## config.mk

```make
export PLATFORM = asap7
export DESIGN_NAME = axi_stream_packet_source_flat
export DESIGN_NICKNAME = d
export VERILOG_FILES = /design/src/rtl/axi_stream_packet_source_if.sv /design/src/rtl/axi_stream_packet_source.sv /design/src/flat_wrapper.sv
export SDC_FILE = /design/constraint.sdc
export NUM_CORES = 1
export LEC_CHECK = 0
export BUFFER_PORTS_ARGS = -buffer_cell BUFx3_ASAP7_75t_R
export CAP_MARGIN = 20
export CORE_MARGIN = 1.5
export CORE_UTILIZATION = 65
export CORNER = TC
export DETAILED_ROUTE_END_ITERATION = 12
export PLACE_DENSITY = 0.85
export SLEW_MARGIN = 10
export SYNTH_ARGS = -nofsm -noshare
export SYNTH_HDL_FRONTEND = slang
export SYNTH_SLANG_ARGS = --single-unit
```

## constraint.sdc

```tcl
# times in ps, capacitances in fF
create_clock -name aclk -period 970 [get_ports aclk]
set_input_delay 242.5 -clock aclk [delete_from_list [all_inputs] [get_ports aclk]]
set_output_delay 242.5 -clock aclk [all_outputs]
set_load 2 [all_outputs]
```

## src/rtl/axi_stream_packet_source_if.sv

```systemverilog
// AXI4-Stream bundle between the packet source (master) and the DMA stream slave.
// TDATA width follows OUT_BYTES so one interface type serves every source configuration.
interface axi_stream_packet_source_if #(
   parameter int OUT_BYTES = 4
);
   localparam int TDATA_W = 8 * OUT_BYTES;

   logic                 tvalid;
   logic                 tready;
   logic [TDATA_W-1:0]   tdata;
   logic                 tlast;
   logic [OUT_BYTES-1:0] tkeep;
   logic [OUT_BYTES-1:0] tstrb;
   logic [7:0]           tid;
   logic [1:0]           tdest;

   modport master (
      output tvalid, tdata, tlast, tkeep, tstrb, tid, tdest,
      input  tready
   );

   modport slave (
      input  tvalid, tdata, tlast, tkeep, tstrb, tid, tdest,
      output tready
   );
endinterface

```

## src/rtl/axi_stream_packet_source.sv

```systemverilog
// Packs IN_WIDTH-bit slices (pins or counter pattern) into AXI4-Stream words, buffers them in
// a first-word-fall-through FIFO and frames them into packets of runtime length with TLAST.
module axi_stream_packet_source #(
   parameter int         IN_WIDTH        = 8,
   parameter int         OUT_BYTES       = 4,
   parameter int         FIFO_DEPTH_BITS = 4,
   parameter int         PKT_LEN_W       = 16,
   parameter logic [7:0] TID_VAL         = 8'h00,
   parameter logic [1:0] TDEST_VAL       = 2'b00
) (
   input  logic                       aclk,
   input  logic                       areset,
   input  logic                       enable,
   input  logic                       mode,
   input  logic [PKT_LEN_W-1:0]       pkt_len,
   input  logic [IN_WIDTH-1:0]        data_pins,
   input  logic                       pins_valid,
   output logic                       pins_ready,
   axi_stream_packet_source_if.master m_axis,
   output logic [FIFO_DEPTH_BITS:0]   fifo_level,
   output logic                       pkt_done
);
   localparam int TDATA_W = 8 * OUT_BYTES;
   localparam int RATIO   = TDATA_W / IN_WIDTH;
   localparam int CNT_W   = (RATIO > 1) ? $clog2(RATIO) : 1;
   localparam int DEPTH   = 2 ** FIFO_DEPTH_BITS;

   localparam logic [CNT_W-1:0]           LAST_SLICE = CNT_W'(RATIO - 1);
   localparam logic [CNT_W-1:0]           CNT_ONE    = CNT_W'(1);
   localparam logic [IN_WIDTH-1:0]        PAT_ONE    = IN_WIDTH'(1);
   localparam logic [PKT_LEN_W-1:0]       LEN_ONE    = PKT_LEN_W'(1);
   localparam logic [FIFO_DEPTH_BITS-1:0] PTR_ONE    = FIFO_DEPTH_BITS'(1);
   localparam logic [FIFO_DEPTH_BITS:0]   LVL_ONE    = (FIFO_DEPTH_BITS + 1)'(1);
   localparam logic [FIFO_DEPTH_BITS:0]   LVL_FULL   = (FIFO_DEPTH_BITS + 1)'(DEPTH);

   logic [CNT_W-1:0]           slice_cnt_r;
   logic [TDATA_W-1:0]         acc_r;
   logic                       cur_mode_r;
   logic [IN_WIDTH-1:0]        pat_r;
   logic [PKT_LEN_W-1:0]       word_cnt_r;
   logic [PKT_LEN_W-1:0]       len_lat_r;
   logic [FIFO_DEPTH_BITS-1:0] wr_ptr_r;
   logic [FIFO_DEPTH_BITS-1:0] rd_ptr_r;
   logic [FIFO_DEPTH_BITS:0]   level_r;
   logic                       pkt_done_r;
   logic [TDATA_W:0]           mem_r [DEPTH];

   logic                 eff_mode_s;
   logic                 last_slice_s;
   logic                 room_s;
   logic                 take_s;
   logic                 wr_s;
   logic                 rd_s;
   logic                 full_s;
   logic                 empty_s;
   logic                 tlast_s;
   logic [IN_WIDTH-1:0]  slice_s;
   logic [TDATA_W-1:0]   word_s;
   logic [PKT_LEN_W-1:0] len_eff_s;
   logic [TDATA_W:0]     head_s;

   // Slice acceptance, word assembly and packet framing for the word being built.
   always_comb begin
      full_s       = (level_r == LVL_FULL);
      empty_s      = (level_r == '0);
      // The source is chosen at the first slice of a word and then held, so words never mix.
      eff_mode_s   = (slice_cnt_r == '0) ? mode : cur_mode_r;
      slice_s      = eff_mode_s ? pat_r : data_pins;
      last_slice_s = (slice_cnt_r == LAST_SLICE);
      // Full FIFO only blocks the completing slice; a same-cycle read does not unblock it.
      room_s       = !last_slice_s || !full_s;
      pins_ready   = !areset && enable && !eff_mode_s && room_s;
      take_s       = !areset && enable && (eff_mode_s || pins_valid) && room_s;
      wr_s         = take_s && last_slice_s;
      word_s       = acc_r;
      word_s[slice_cnt_r * IN_WIDTH +: IN_WIDTH] = slice_s;
      len_eff_s    = (word_cnt_r == '0) ? pkt_len : len_lat_r;
      tlast_s      = (len_eff_s != '0) && (word_cnt_r == (len_eff_s - LEN_ONE));
      head_s       = mem_r[rd_ptr_r];
      rd_s         = !empty_s && m_axis.tready;
   end

   // Packing, pattern, framing counters, FIFO pointers/level and pkt_done pulse.
   always_ff @(posedge aclk) begin
      if (areset) begin
         slice_cnt_r <= '0;
         acc_r       <= '0;
         cur_mode_r  <= 1'b0;
         pat_r       <= '0;
         word_cnt_r  <= '0;
         len_lat_r   <= '0;
         wr_ptr_r    <= '0;
         rd_ptr_r    <= '0;
         level_r     <= '0;
         pkt_done_r  <= 1'b0;
      end else begin
         cur_mode_r <= eff_mode_s;
         if (take_s) begin
            slice_cnt_r <= last_slice_s ? '0 : (slice_cnt_r + CNT_ONE);
            acc_r       <= last_slice_s ? '0 : word_s;
            pat_r       <= eff_mode_s ? (pat_r + PAT_ONE) : pat_r;
         end
         if (wr_s) begin
            wr_ptr_r   <= wr_ptr_r + PTR_ONE;
            len_lat_r  <= len_eff_s;
            word_cnt_r <= (tlast_s || (len_eff_s == '0)) ? '0 : (word_cnt_r + LEN_ONE);
         end
         if (rd_s) begin
            rd_ptr_r <= rd_ptr_r + PTR_ONE;
         end
         case ({wr_s, rd_s})
            2'b10:   level_r <= level_r + LVL_ONE;
            2'b01:   level_r <= level_r - LVL_ONE;
            default: level_r <= level_r;
         endcase
         pkt_done_r <= rd_s && head_s[TDATA_W];
      end
   end

   // FIFO storage; entries are {tlast, tdata} and need no reset.
   always_ff @(posedge aclk) begin
      if (wr_s) begin
         mem_r[wr_ptr_r] <= {tlast_s, word_s};
      end
   end

   assign m_axis.tvalid = !empty_s;
   assign m_axis.tdata  = head_s[TDATA_W-1:0];
   assign m_axis.tlast  = !empty_s && head_s[TDATA_W];
   assign m_axis.tkeep  = {OUT_BYTES{1'b1}};
   assign m_axis.tstrb  = {OUT_BYTES{1'b1}};
   assign m_axis.tid    = TID_VAL;
   assign m_axis.tdest  = TDEST_VAL;
   assign fifo_level    = level_r;
   assign pkt_done      = pkt_done_r;

   axi_stream_packet_source_chk u_chk (
      .aclk   (aclk),
      .areset (areset),
      .wr     (wr_s),
      .full   (full_s),
      .rd     (rd_s),
      .empty  (empty_s)
   );
endmodule

// FIFO protocol checker: the source must never write a full or read an empty FIFO.
module axi_stream_packet_source_chk (
   input logic aclk,
   input logic areset,
   input logic wr,
   input logic full,
   input logic rd,
   input logic empty
);
   // Sampled each clock outside reset.
   always @(posedge aclk) begin
      if (!areset) begin
         assert (!(wr && full)) else $error("axi_stream_packet_source: write while full");
         assert (!(rd && empty)) else $error("axi_stream_packet_source: read while empty");
      end
   end
endmodule

```

## src/flat_wrapper.sv

```systemverilog
// flat-port wrapper written by rule: the top's interface ports become plain ports
module axi_stream_packet_source_flat 
#(
   parameter int         IN_WIDTH        = 8,
   parameter int         OUT_BYTES       = 4,
   parameter int         FIFO_DEPTH_BITS = 4,
   parameter int         PKT_LEN_W       = 16,
   parameter logic [7:0] TID_VAL         = 8'h00,
   parameter logic [1:0] TDEST_VAL       = 2'b00
)
  (aclk, areset, enable, mode, pkt_len, data_pins, pins_valid, pins_ready, fifo_level, pkt_done, m_axis_tvalid, m_axis_tdata, m_axis_tlast, m_axis_tkeep, m_axis_tstrb, m_axis_tid, m_axis_tdest, m_axis_tready);
  axi_stream_packet_source_if #(.OUT_BYTES(OUT_BYTES)) m_axis_i ();
  input  logic aclk;
  input  logic areset;
  input  logic enable;
  input  logic mode;
  input  logic [PKT_LEN_W-1:0] pkt_len;
  input  logic [IN_WIDTH-1:0] data_pins;
  input  logic pins_valid;
  output logic pins_ready;
  output logic [FIFO_DEPTH_BITS:0] fifo_level;
  output logic pkt_done;
  output wire logic [$bits(m_axis_i.tvalid)-1:0] m_axis_tvalid;
  output wire logic [$bits(m_axis_i.tdata)-1:0] m_axis_tdata;
  output wire logic [$bits(m_axis_i.tlast)-1:0] m_axis_tlast;
  output wire logic [$bits(m_axis_i.tkeep)-1:0] m_axis_tkeep;
  output wire logic [$bits(m_axis_i.tstrb)-1:0] m_axis_tstrb;
  output wire logic [$bits(m_axis_i.tid)-1:0] m_axis_tid;
  output wire logic [$bits(m_axis_i.tdest)-1:0] m_axis_tdest;
  input wire logic [$bits(m_axis_i.tready)-1:0] m_axis_tready;
  assign m_axis_tvalid = m_axis_i.tvalid;
  assign m_axis_tdata = m_axis_i.tdata;
  assign m_axis_tlast = m_axis_i.tlast;
  assign m_axis_tkeep = m_axis_i.tkeep;
  assign m_axis_tstrb = m_axis_i.tstrb;
  assign m_axis_tid = m_axis_i.tid;
  assign m_axis_tdest = m_axis_i.tdest;
  assign m_axis_i.tready = m_axis_tready;
  axi_stream_packet_source #(.IN_WIDTH(IN_WIDTH), .OUT_BYTES(OUT_BYTES), .FIFO_DEPTH_BITS(FIFO_DEPTH_BITS), .PKT_LEN_W(PKT_LEN_W), .TID_VAL(TID_VAL), .TDEST_VAL(TDEST_VAL)) u_core (.aclk(aclk), .areset(areset), .enable(enable), .mode(mode), .pkt_len(pkt_len), .data_pins(data_pins), .pins_valid(pins_valid), .pins_ready(pins_ready), .m_axis(m_axis_i), .fifo_level(fifo_level), .pkt_done(pkt_done));
endmodule
```

==> results of run 1 <==
[worst register-to-register path, delay by kind of cell (launching register included)]
| kind | cells | stage delay, ps |
|---|---|---|
| buf+inv | 1 | 57 |
| flops | 1 | 111 |
| compound gates | 2 | 65 |
| simple gates | 6 | 388 |
[routing by layer]
metal  part of all wire  vias to the layer above
M6                    0                        0
M1                    -                    11500
M7                    0                        -
M2                 0.35                    16600
M4                 0.12                      162
M5                0.019                        0
M3                 0.51                     1987
[metrics by stage]
stage	worst slack [ps]	cells	hold WS [ps]	power, mW
floorplan	346	3600	50.1	1.65
global placement	198	3633	51.8	1.73
detailed placement	191	3633	52.4	1.74
CTS	150	3692	52.3	2.28
global route	125	3692	54.3	2.34
finish	92.6	3692	52.8	2.29
[flip-flops by register name (all words and copies together) (netlist names), 4 cells and up, named ones only]
signal             flops
u_core.wr_ptr_r        4
u_core.word_cnt_r     16
u_core.mem_r         528
u_core.acc_r          32
u_core.len_lat_r      16
u_core.pat_r           8
u_core.rd_ptr_r        4
u_core.fifo_level      5
[cell usage after synthesis, drive strengths merged (4+ instances only)]
cell / n
DFFHQN: 621
AO21: 488
NAND2: 488
OA21: 376
INV: 339
BUF: 320
NOR2: 309
OA211: 249
OR3: 92
AND3: 54
AND2: 49
AOI21: 24
AOI22: 24
XNOR2: 22
XOR2: 20
OR2: 17
OAI22: 16
AND4: 15
OAI21: 12
AO22: 10
OR4: 7
AO32: 6
AOI211: 6
OR5: 5
AND5: 4
[path summary, 6_finish.rpt]
check / slack, ps / endpoint / from / cells after the start
hold / removal: 53 / u_core.mem_r[5][32]$_DFFE_PP_ / u_core.mem_r[5][32]$_DFFE_PP_ / 1
setup / recovery: 93 / m_axis_tdata[21] / register / 6
hold reg to reg: 53 / u_core.mem_r[5][32]$_DFFE_PP_ / u_core.mem_r[5][32]$_DFFE_PP_ / 1
setup reg to reg: 332 / u_core.mem_r[12][31]$_DFFE_PP_ / u_core.slice_cnt_r[0]$_SDFFE_PP0P_ / 9
[kinds of logic after synthesis]
group,Yosys count
flops,621
fa+ha+maj,2
other cells,2
buf+inv,659
compound gates,1216
simple gates,1042
xor+xnor,42
[power by group]
part / leakage [nW] / total, mW / switching, mW / internal [mW]
Combinational: 304 / 0.909 / 0.451 / 0.458
Clock: 21.8 / 0.562 / 0.268 / 0.294
Sequential: 134 / 0.817 / 0.0326 / 0.784
[final cells by class]
type / instances / area, µm²
fill: 3401 / 224
multi-input combinational: 2302 / 223
sequential: 621 / 181
inverter: 339 / 14.9
clock buffer: 51 / 13.4
timing repair buffer: 112 / 11.0
tap: 241 / 7.03
clock inverter: 8 / 1.04
tie: 18 / 0.787
==> results.json, run 1 <==
{
  "hold_class": "reg -> reg",
  "ys.warnings.count": 1,
  "dieArea_um2": 847,
  "tightest_slew_ps": 364,
  "numCtsBuffers": 34,
  "hpwl_um": 5560,
  "initial_core_util": 0.655,
  "final_common_cell": "DFFHQNx1",
  "cts.sinks": 621,
  "htreeDepth": 2,
  "p_leak_nw": 460,
  "finalCritPeriodShare": 0.905,
  "cpPeakStageDelay_ps": 129,
  "startpoint_type": "register",
  "synth-xor-area-share": 0.0152,
  "yosysSeqAreaShare": 0.409,
  "arrival_ps": 635,
  "drt_iter0_markers": 804,
  "wl_m3_um": 4650,
  "path_class": "reg -> out",
  "synth-simple-area-share": 0.207,
  "synth_top_cell_area_share": 0.409,
  "slew_viol_final": 43,
  "final_area_um2": 452,
  "clock_latency_ps": 96,
  "grtUsageTotal": 0.126,
  "top_usage_layer": "M2",
  "cts_buffer_depth": 3,
  "portBuffers": 70,
  "wl_m2_um": 3240,
  "cp_cell_sequence": "BUFx10, OA211x2, OR3x1, OA211x2, AO21x1, BUFx3",
  "max_freq_mhz": 1140,
  "crit_required_ps": 728,
  "clock_skew_ps": 11.5,
  "use_m4": 0.0223,
  "grt_use_m2": 0.298,
  "use_m3": 0.269,
  "synthAdderAreaFrac": 0.000922,
  "synth_cells": 3584,
  "rsz0062_at_grt": "no",
  "wire_per_inst_um": 2.49,
  "synthToLayoutAreaGrowth_pct": 2.17,
  "synth_area_leaders": "DFFHQNx1, AO21x1, NAND2x1",
  "cts_resized": 0,
  "ys_ff_latch": 621,
  "critPathMaxFanout": 133,
  "route.m4.wl_um": 1120,
  "async_reset_ff_frac": 0,
  "remaining_drc_errors": 0,
  "drive_gt1_frac": 0.266,
  "num_rows": 96,
  "firstDrtPassIters": 4,
  "outcome": "finished with violations",
  "cts_setup_buffers": 0,
  "synth_compound_area_frac": 0.280,
  "cp_top_family": "compound AO/OA/AOI/OAI gates",
  "slew_headroom": -0.138,
  "root_buffer": "BUFx8",
  "grt_overflow": 0,
  "violations": "max-slew violations",
  "vdd_drop_max_v": 0.00326,
  "post_drt_via_cell_ratio": 8.21,
  "grt_pass1_wl_um": 14200,
  "grt_pass1_vias": 27300,
  "tritoncts": "done",
  "synth_comb_area_leader": "compound AO/OA/AOI/OAI gates",
  "cp_slowest_cell": "DFFHQNx3",
  "synth_ff_type": "DFFHQNx1",
  "io_pins": 89,
  "netlist_area_um2": 443,
  "finalNetCount": 3460,
  "place_area_um2": 438,
  "die_width_um": 29.1,
  "antenna_left": 0,
  "fin_util": 0.669,
  "synth_area_leader_cell": "DFFHQNx1",
  "syn_avg_cell_area_um2": 0.124,
  "finalHoldViolCount": 0,
  "max_cap_viol_count": 0,
  "crit_top_cell": "OA211x2",
  "gp_congestion": 0.561,
  "p_per_area_nw_per_um2": 5060,
  "fp.coreArea_um2": 676,
  "die_h_um": 29.1,
  "n_antenna_cell": 0,
  "end_kind": "output port",
  "tns_ps": 0,
  "min_period_ps": 877,
  "clkSlewWorstSetupHoldPaths_ps": 18,
  "dr_total_vias": 30300,
  "synth.distinct_cells": 38,
  "routed_wl_um": 9180,
  "grt_max_degree": 134,
  "setup_viol": 0,
  "crit_buf_inv": 2,
  "final_cell_mix": "DFFHQNx1, NAND2x1, AO21x1, OA21x2, INVx1",
  "hold_buffers": 0
}
Power figures use the tool's default switching activity.
==> run 2, diff against run 1 <==
CORE_UTILIZATION = 49   (was 65)
CTS_BUF_LIST = BUFx4_ASAP7_75t_R   (was not set)
PLACE_DENSITY = 0.73   (was 0.85)
==> results.json, run 2 (synthesis gave the netlist of run 1 again) <==
{
  "portBuffers": 70,
  "gp_congestion": 0.558,
  "finalHoldViolCount": 0,
  "initial_core_util": 0.497,
  "place_ws_ps": 202,
  "place_area_um2": 439,
  "path_class": "reg -> out",
  "arrival_ps": 671,
  "grt_pass1_vias": 26200,
  "finalNetCount": 3539,
  "outcome": "finished, final reports clean",
  "crit_required_ps": 728,
  "firstDrtPassIters": 5,
  "tritoncts": "done",
  "die_h_um": 33.1,
  "root_buffer": "BUFx4",
  "tns_ps": 0,
  "slew_viol_final": 0,
  "numCtsBuffers": 107,
  "grt_max_degree": 176,
  "nFillCells": 4604,
  "setup_viol": 0,
  "final_common_cell": "DFFHQNx1",
  "n_antenna_cell": 0,
  "finalCritPeriodShare": 0.942,
  "cts.sinks": 621,
  "grtUsageTotal": 0.0971,
  "startpoint_type": "register",
  "cp_cell_sequence": "BUFx10, BUFx24, BUFx24, OA211x2, OR3x1, OA211x2, AO21x1, BUFx3",
  "routed_wl_um": 9130,
  "grt_overflow": 0,
  "dieArea_um2": 1090,
  "fp.coreArea_um2": 892,
  "io_pins": 89,
  "die_width_um": 33.1,
  "post_drt_via_cell_ratio": 7.80,
  "cp_slowest_cell": "DFFHQNx3",
  "cts_resized": 0,
  "largest_reg_flops": 528,
  "clkSlewWorstSetupHoldPaths_ps": 17,
  "min_period_ps": 913,
  "cts_setup_buffers": 0,
  "clock_skew_ps": 8.68,
  "final_area_um2": 457,
  "wl_m2_um": 3850,
  "final_cell_mix": "DFFHQNx1, NAND2x1, AO21x1, OA21x2, INVx1",
  "synthToLayoutAreaGrowth_pct": 3.26,
  "max_cap_viol_count": 0,
  "wire_per_inst_um": 2.38,
  "drive_gt1_frac": 0.289,
  "route.m4.wl_um": 886,
  "clock_latency_ps": 113,
  "rsz0062_at_grt": "no",
  "remaining_drc_errors": 0,
  "p_leak_nw": 461,
  "cpPeakStageDelay_ps": 128,
  "htreeDepth": 3,
  "hold_buffers": 0,
  "vdd_drop_max_v": 0.00262,
  "reg_top3": "u_core.mem_r: 528 flops, u_core.acc_r: 32 flops",
  "wl_m3_um": 4210,
  "crit_buf_inv": 4,
  "max_freq_mhz": 1090,
  "critPathMaxFanout": 93,
  "tightest_slew_ps": 281,
  "p_per_area_nw_per_um2": 5010,
  "drt_iter0_markers": 625,
  "grt_pass1_wl_um": 14100,
  "hold_class": "reg -> reg",
  "slew_headroom": 0.122,
  "cp_top_family": "buffers and inverters",
  "cts_buffer_depth": 3,
  "worst_slack_ps": 56.6,
  "antenna_left": 0,
  "dr_total_vias": 30000,
  "top_register": "u_core.mem_r",
  "end_kind": "output port",
  "hpwl_um": 5430,
  "num_rows": 110
}
==> run 2: cell types whose count changed in the layout (fill, tap and decap cells not counted), sizes merged <==
cell / previous run / this run
BUF: 163 / 272
CKINVDC: 1 / 0
INV: 346 / 353
==> run 2: per-stage QoR <==
step | std cells | power [mW] | utilization | hold WS, ps
finish | 3842 | 2.29 | 0.513 | 51.8
global route | 3842 | 2.36 | 0.513 | 53.8
CTS | 3838 | 2.28 | 0.511 | 52.1
detailed placement | 3670 | 1.75 | 0.492 | 52.1
global placement | 3670 | 1.75 | 0.492 | 51.5
floorplan | 3600 | 1.65 | - | 50.1
==> run 2: cell type report <==
cell class / count / area, µm² / share of cell area
clock buffer: 154 / 15.7 / 0.0344
sequential: 621 / 181 / 0.396
multi-input combinational: 2302 / 223 / 0.488
timing repair buffer: 118 / 12.6 / 0.0276
tap: 276 / 8.05 / 0.0176
tie: 18 / 0.787 / 0.00172
inverter: 339 / 14.9 / 0.0326
clock inverter: 14 / 0.904 / 0.00198
==> run 2: worst paths after layout <==
path	startpoint	endpoint	slack, ps	cells past startpoint
worst min-delay path	u_core.mem_r[13][32]$_DFFE_PP_	u_core.mem_r[13][32]$_DFFE_PP_	52	1
worst max-delay path	register	m_axis_tdata[17]	57	8
worst max register to register	u_core.slice_cnt_r[0]$_SDFFE_PP0P_	u_core.mem_r[12][16]$_DFFE_PP_	333	10
worst min register to register	u_core.mem_r[13][32]$_DFFE_PP_	u_core.mem_r[13][32]$_DFFE_PP_	52	1
==> run 2: report_power, final <==
group	internal (mW)	total, mW	leakage [nW]	switching (mW)
clock network	0.284	0.555	19.3	0.271
registers	0.784	0.808	134	0.0243
logic	0.469	0.927	308	0.458
total	1.54	2.29	461	0.753
==> run 2: per-layer routing <==
metal | up-vias | global-route usage | part of all wire
M2 | 16500 | 0.248 | 0.42
M7 | - | 0 | 0
M5 | 0 | 0.0153 | 0.020
M3 | 1539 | 0.186 | 0.46
M4 | 202 | 0.0240 | 0.097
M1 | 11700 | - | -
M6 | 0 | 0 | 0
==> run 3, diff against run 2 <==
RECOVER_POWER = 25   (was not set)
==> results.json, run 3 (synthesis gave the netlist of run 1 again) <==
{
  "p_per_area_nw_per_um2": 5010,
  "outcome": "finished with violations",
  "slew_headroom": -0.130,
  "firstDrtPassIters": 5,
  "timing.rr.end": "u_core.mem_r[12][16]$_DFFE_PP_",
  "cts_setup_buffers": 0,
  "p_int_mw": 1.54,
  "max_cap_viol_count": 0,
  "p_leak_nw": 460,
  "final_cell_mix": "DFFHQNx1, NAND2x1, AO21x1, OA21x2, INVx1",
  "n_antenna_cell": 0,
  "grt_max_degree": 176,
  "hold_start": "u_core.mem_r[13][32]$_DFFE_PP_",
  "arrival_ps": 673,
  "path_class": "reg -> out",
  "slew_viol_final": 134,
  "p_comb_frac": 0.404,
  "rsz0062_at_grt": "no",
  "final_common_cell": "DFFHQNx1",
  "crit_required_ps": 728,
  "grt_pass1_wl_um": 14100,
  "cpPeakStageDelay_ps": 129,
  "synthToLayoutAreaGrowth_pct": 3.17,
  "grtUsageTotal": 0.0971,
  "grt_overflow": 0,
  "hold_buffers": 0,
  "numCtsBuffers": 107,
  "io_pins": 89,
  "holdPathEnd": "u_core.mem_r[13][32]$_DFFE_PP_",
  "r2r_cells": 10,
  "initial_core_util": 0.497,
  "portBuffers": 70,
  "drt_iter0_markers": 581,
  "switchingPower_mw": 0.753,
  "reg2reg_slack_ps": 335,
  "fp.coreArea_um2": 892,
  "antenna_left": 0,
  "routed_wl_um": 9140,
  "cp_cell_sequence": "BUFx10, BUFx24, BUFx24, OA211x2, OR3x1, OA211x2, AO21x1, BUFx3",
  "cp_slowest_cell": "DFFHQNx3",
  "cts_buffer_depth": 3,
  "die_width_um": 33.1,
  "place_inst": 3670,
  "finalHoldViolCount": 0,
  "tns_ps": 0,
  "min_period_ps": 916,
  "reg_top3": "u_core.mem_r: 528 flops, u_core.acc_r: 32 flops",
  "power_frac_seq": 0.353,
  "hpwl_um": 5430,
  "die_h_um": 33.1,
  "max_freq_mhz": 1090,
  "htreeDepth": 3,
  "wl_m2_um": 3870,
  "p_clk_frac": 0.243,
  "timing.hold.ws_ps": 51.8,
  "wire_per_inst_um": 2.38,
  "root_buffer": "BUFx4",
  "clock_skew_ps": 8.57,
  "cp_top_family": "buffers and inverters",
  "hold_class": "reg -> reg",
  "cts.sinks": 621,
  "top_register": "u_core.mem_r",
  "finalCritPeriodShare": 0.944,
  "stdcell_count": 3842,
  "dr_total_vias": 30000,
  "wl_m3_um": 4210,
  "grt_pass1_vias": 26200,
  "tightest_slew_ps": 361,
  "dieArea_um2": 1090,
  "crit_buf_inv": 4,
  "timing.rr.start": "u_core.slice_cnt_r[0]$_SDFFE_PP0P_",
  "largest_reg_flops": 528,
  "setup_viol": 0,
  "tritoncts": "done",
  "startpoint_type": "register",
  "finalNetCount": 3539,
  "swShare": 0.329,
  "clkSlewWorstSetupHoldPaths_ps": 17,
  "end_kind": "output port",
  "num_rows": 110,
  "gp_congestion": 0.558,
  "clock_latency_ps": 112,
  "post_drt_via_cell_ratio": 7.80,
  "drive_gt1_frac": 0.289,
  "critPathMaxFanout": 93,
  "cts_resized": 0,
  "route.m4.wl_um": 872,
  "violations": "max-slew violations",
  "vdd_drop_max_v": 0.00261,
  "min_path_cells": 1,
  "remaining_drc_errors": 0
}
==> run 3: metrics by stage <==
stage	total power, mW	area, µm²	worst slack (ps)	util
3_5_place_dp	1.75	439	202	0.492
4_1_cts	2.28	455	115	0.511
5_1_grt	2.36	457	39.1	0.512
3_3_place_gp	1.75	439	207	0.492
2_1_floorplan	1.65	444	346	-
6_report	2.29	457	54.0	0.512
==> run 3: worst max-delay path by stage <==
| stage | cells past startpoint | end | startpoint |
|---|---|---|---|
| after floorplan | 9 | u_core.word_cnt_r[15]$_SDFFE_PP0P_ | areset |
| after global placement | 10 | u_core.mem_r[12][16]$_DFFE_PP_ | areset |
| after detailed placement | 8 | u_core.mem_r[8][27]$_DFFE_PP_ | areset |
| after CTS | 6 | m_axis_tdata[7] | register |
| after global routing | 9 | m_axis_tdata[25] | register |
| final | 8 | m_axis_tdata[17] | register |
==> run 3: cell type report <==
| cell class | instances | area, µm² |
|---|---|---|
| multi-input combinational | 2302 | 223 |
| inverter | 339 | 14.9 |
| clock inverter | 14 | 0.904 |
| clock buffer | 154 | 15.7 |
| tie | 18 | 0.787 |
| sequential | 621 | 181 |
| tap | 276 | 8.05 |
| fill | 4609 | 435 |
| timing repair buffer | 118 | 12.2 |
==> run 3: metal layers <==
| metal | up-vias | share of wire | track usage |
|---|---|---|---|
| M7 | - | 0 | 0 |
| M4 | 206 | 0.095 | 0.0240 |
| M5 | 0 | 0.020 | 0.0153 |
| M3 | 1524 | 0.46 | 0.186 |
| M1 | 11700 | - | - |
| M2 | 16500 | 0.42 | 0.248 |
| M6 | 0 | 0 | 0 |
==> run 3: power by group through the flow <==
stage | clock network, mW | logic, mW | registers, mW
2_1_floorplan | 0 | 0.825 | 0.824
3_3_place_gp | 0 | 0.912 | 0.835
3_5_place_dp | 0 | 0.914 | 0.835
4_1_cts | 0.557 | 0.915 | 0.809
5_1_grt | 0.585 | 0.967 | 0.809
6_report | 0.555 | 0.926 | 0.808
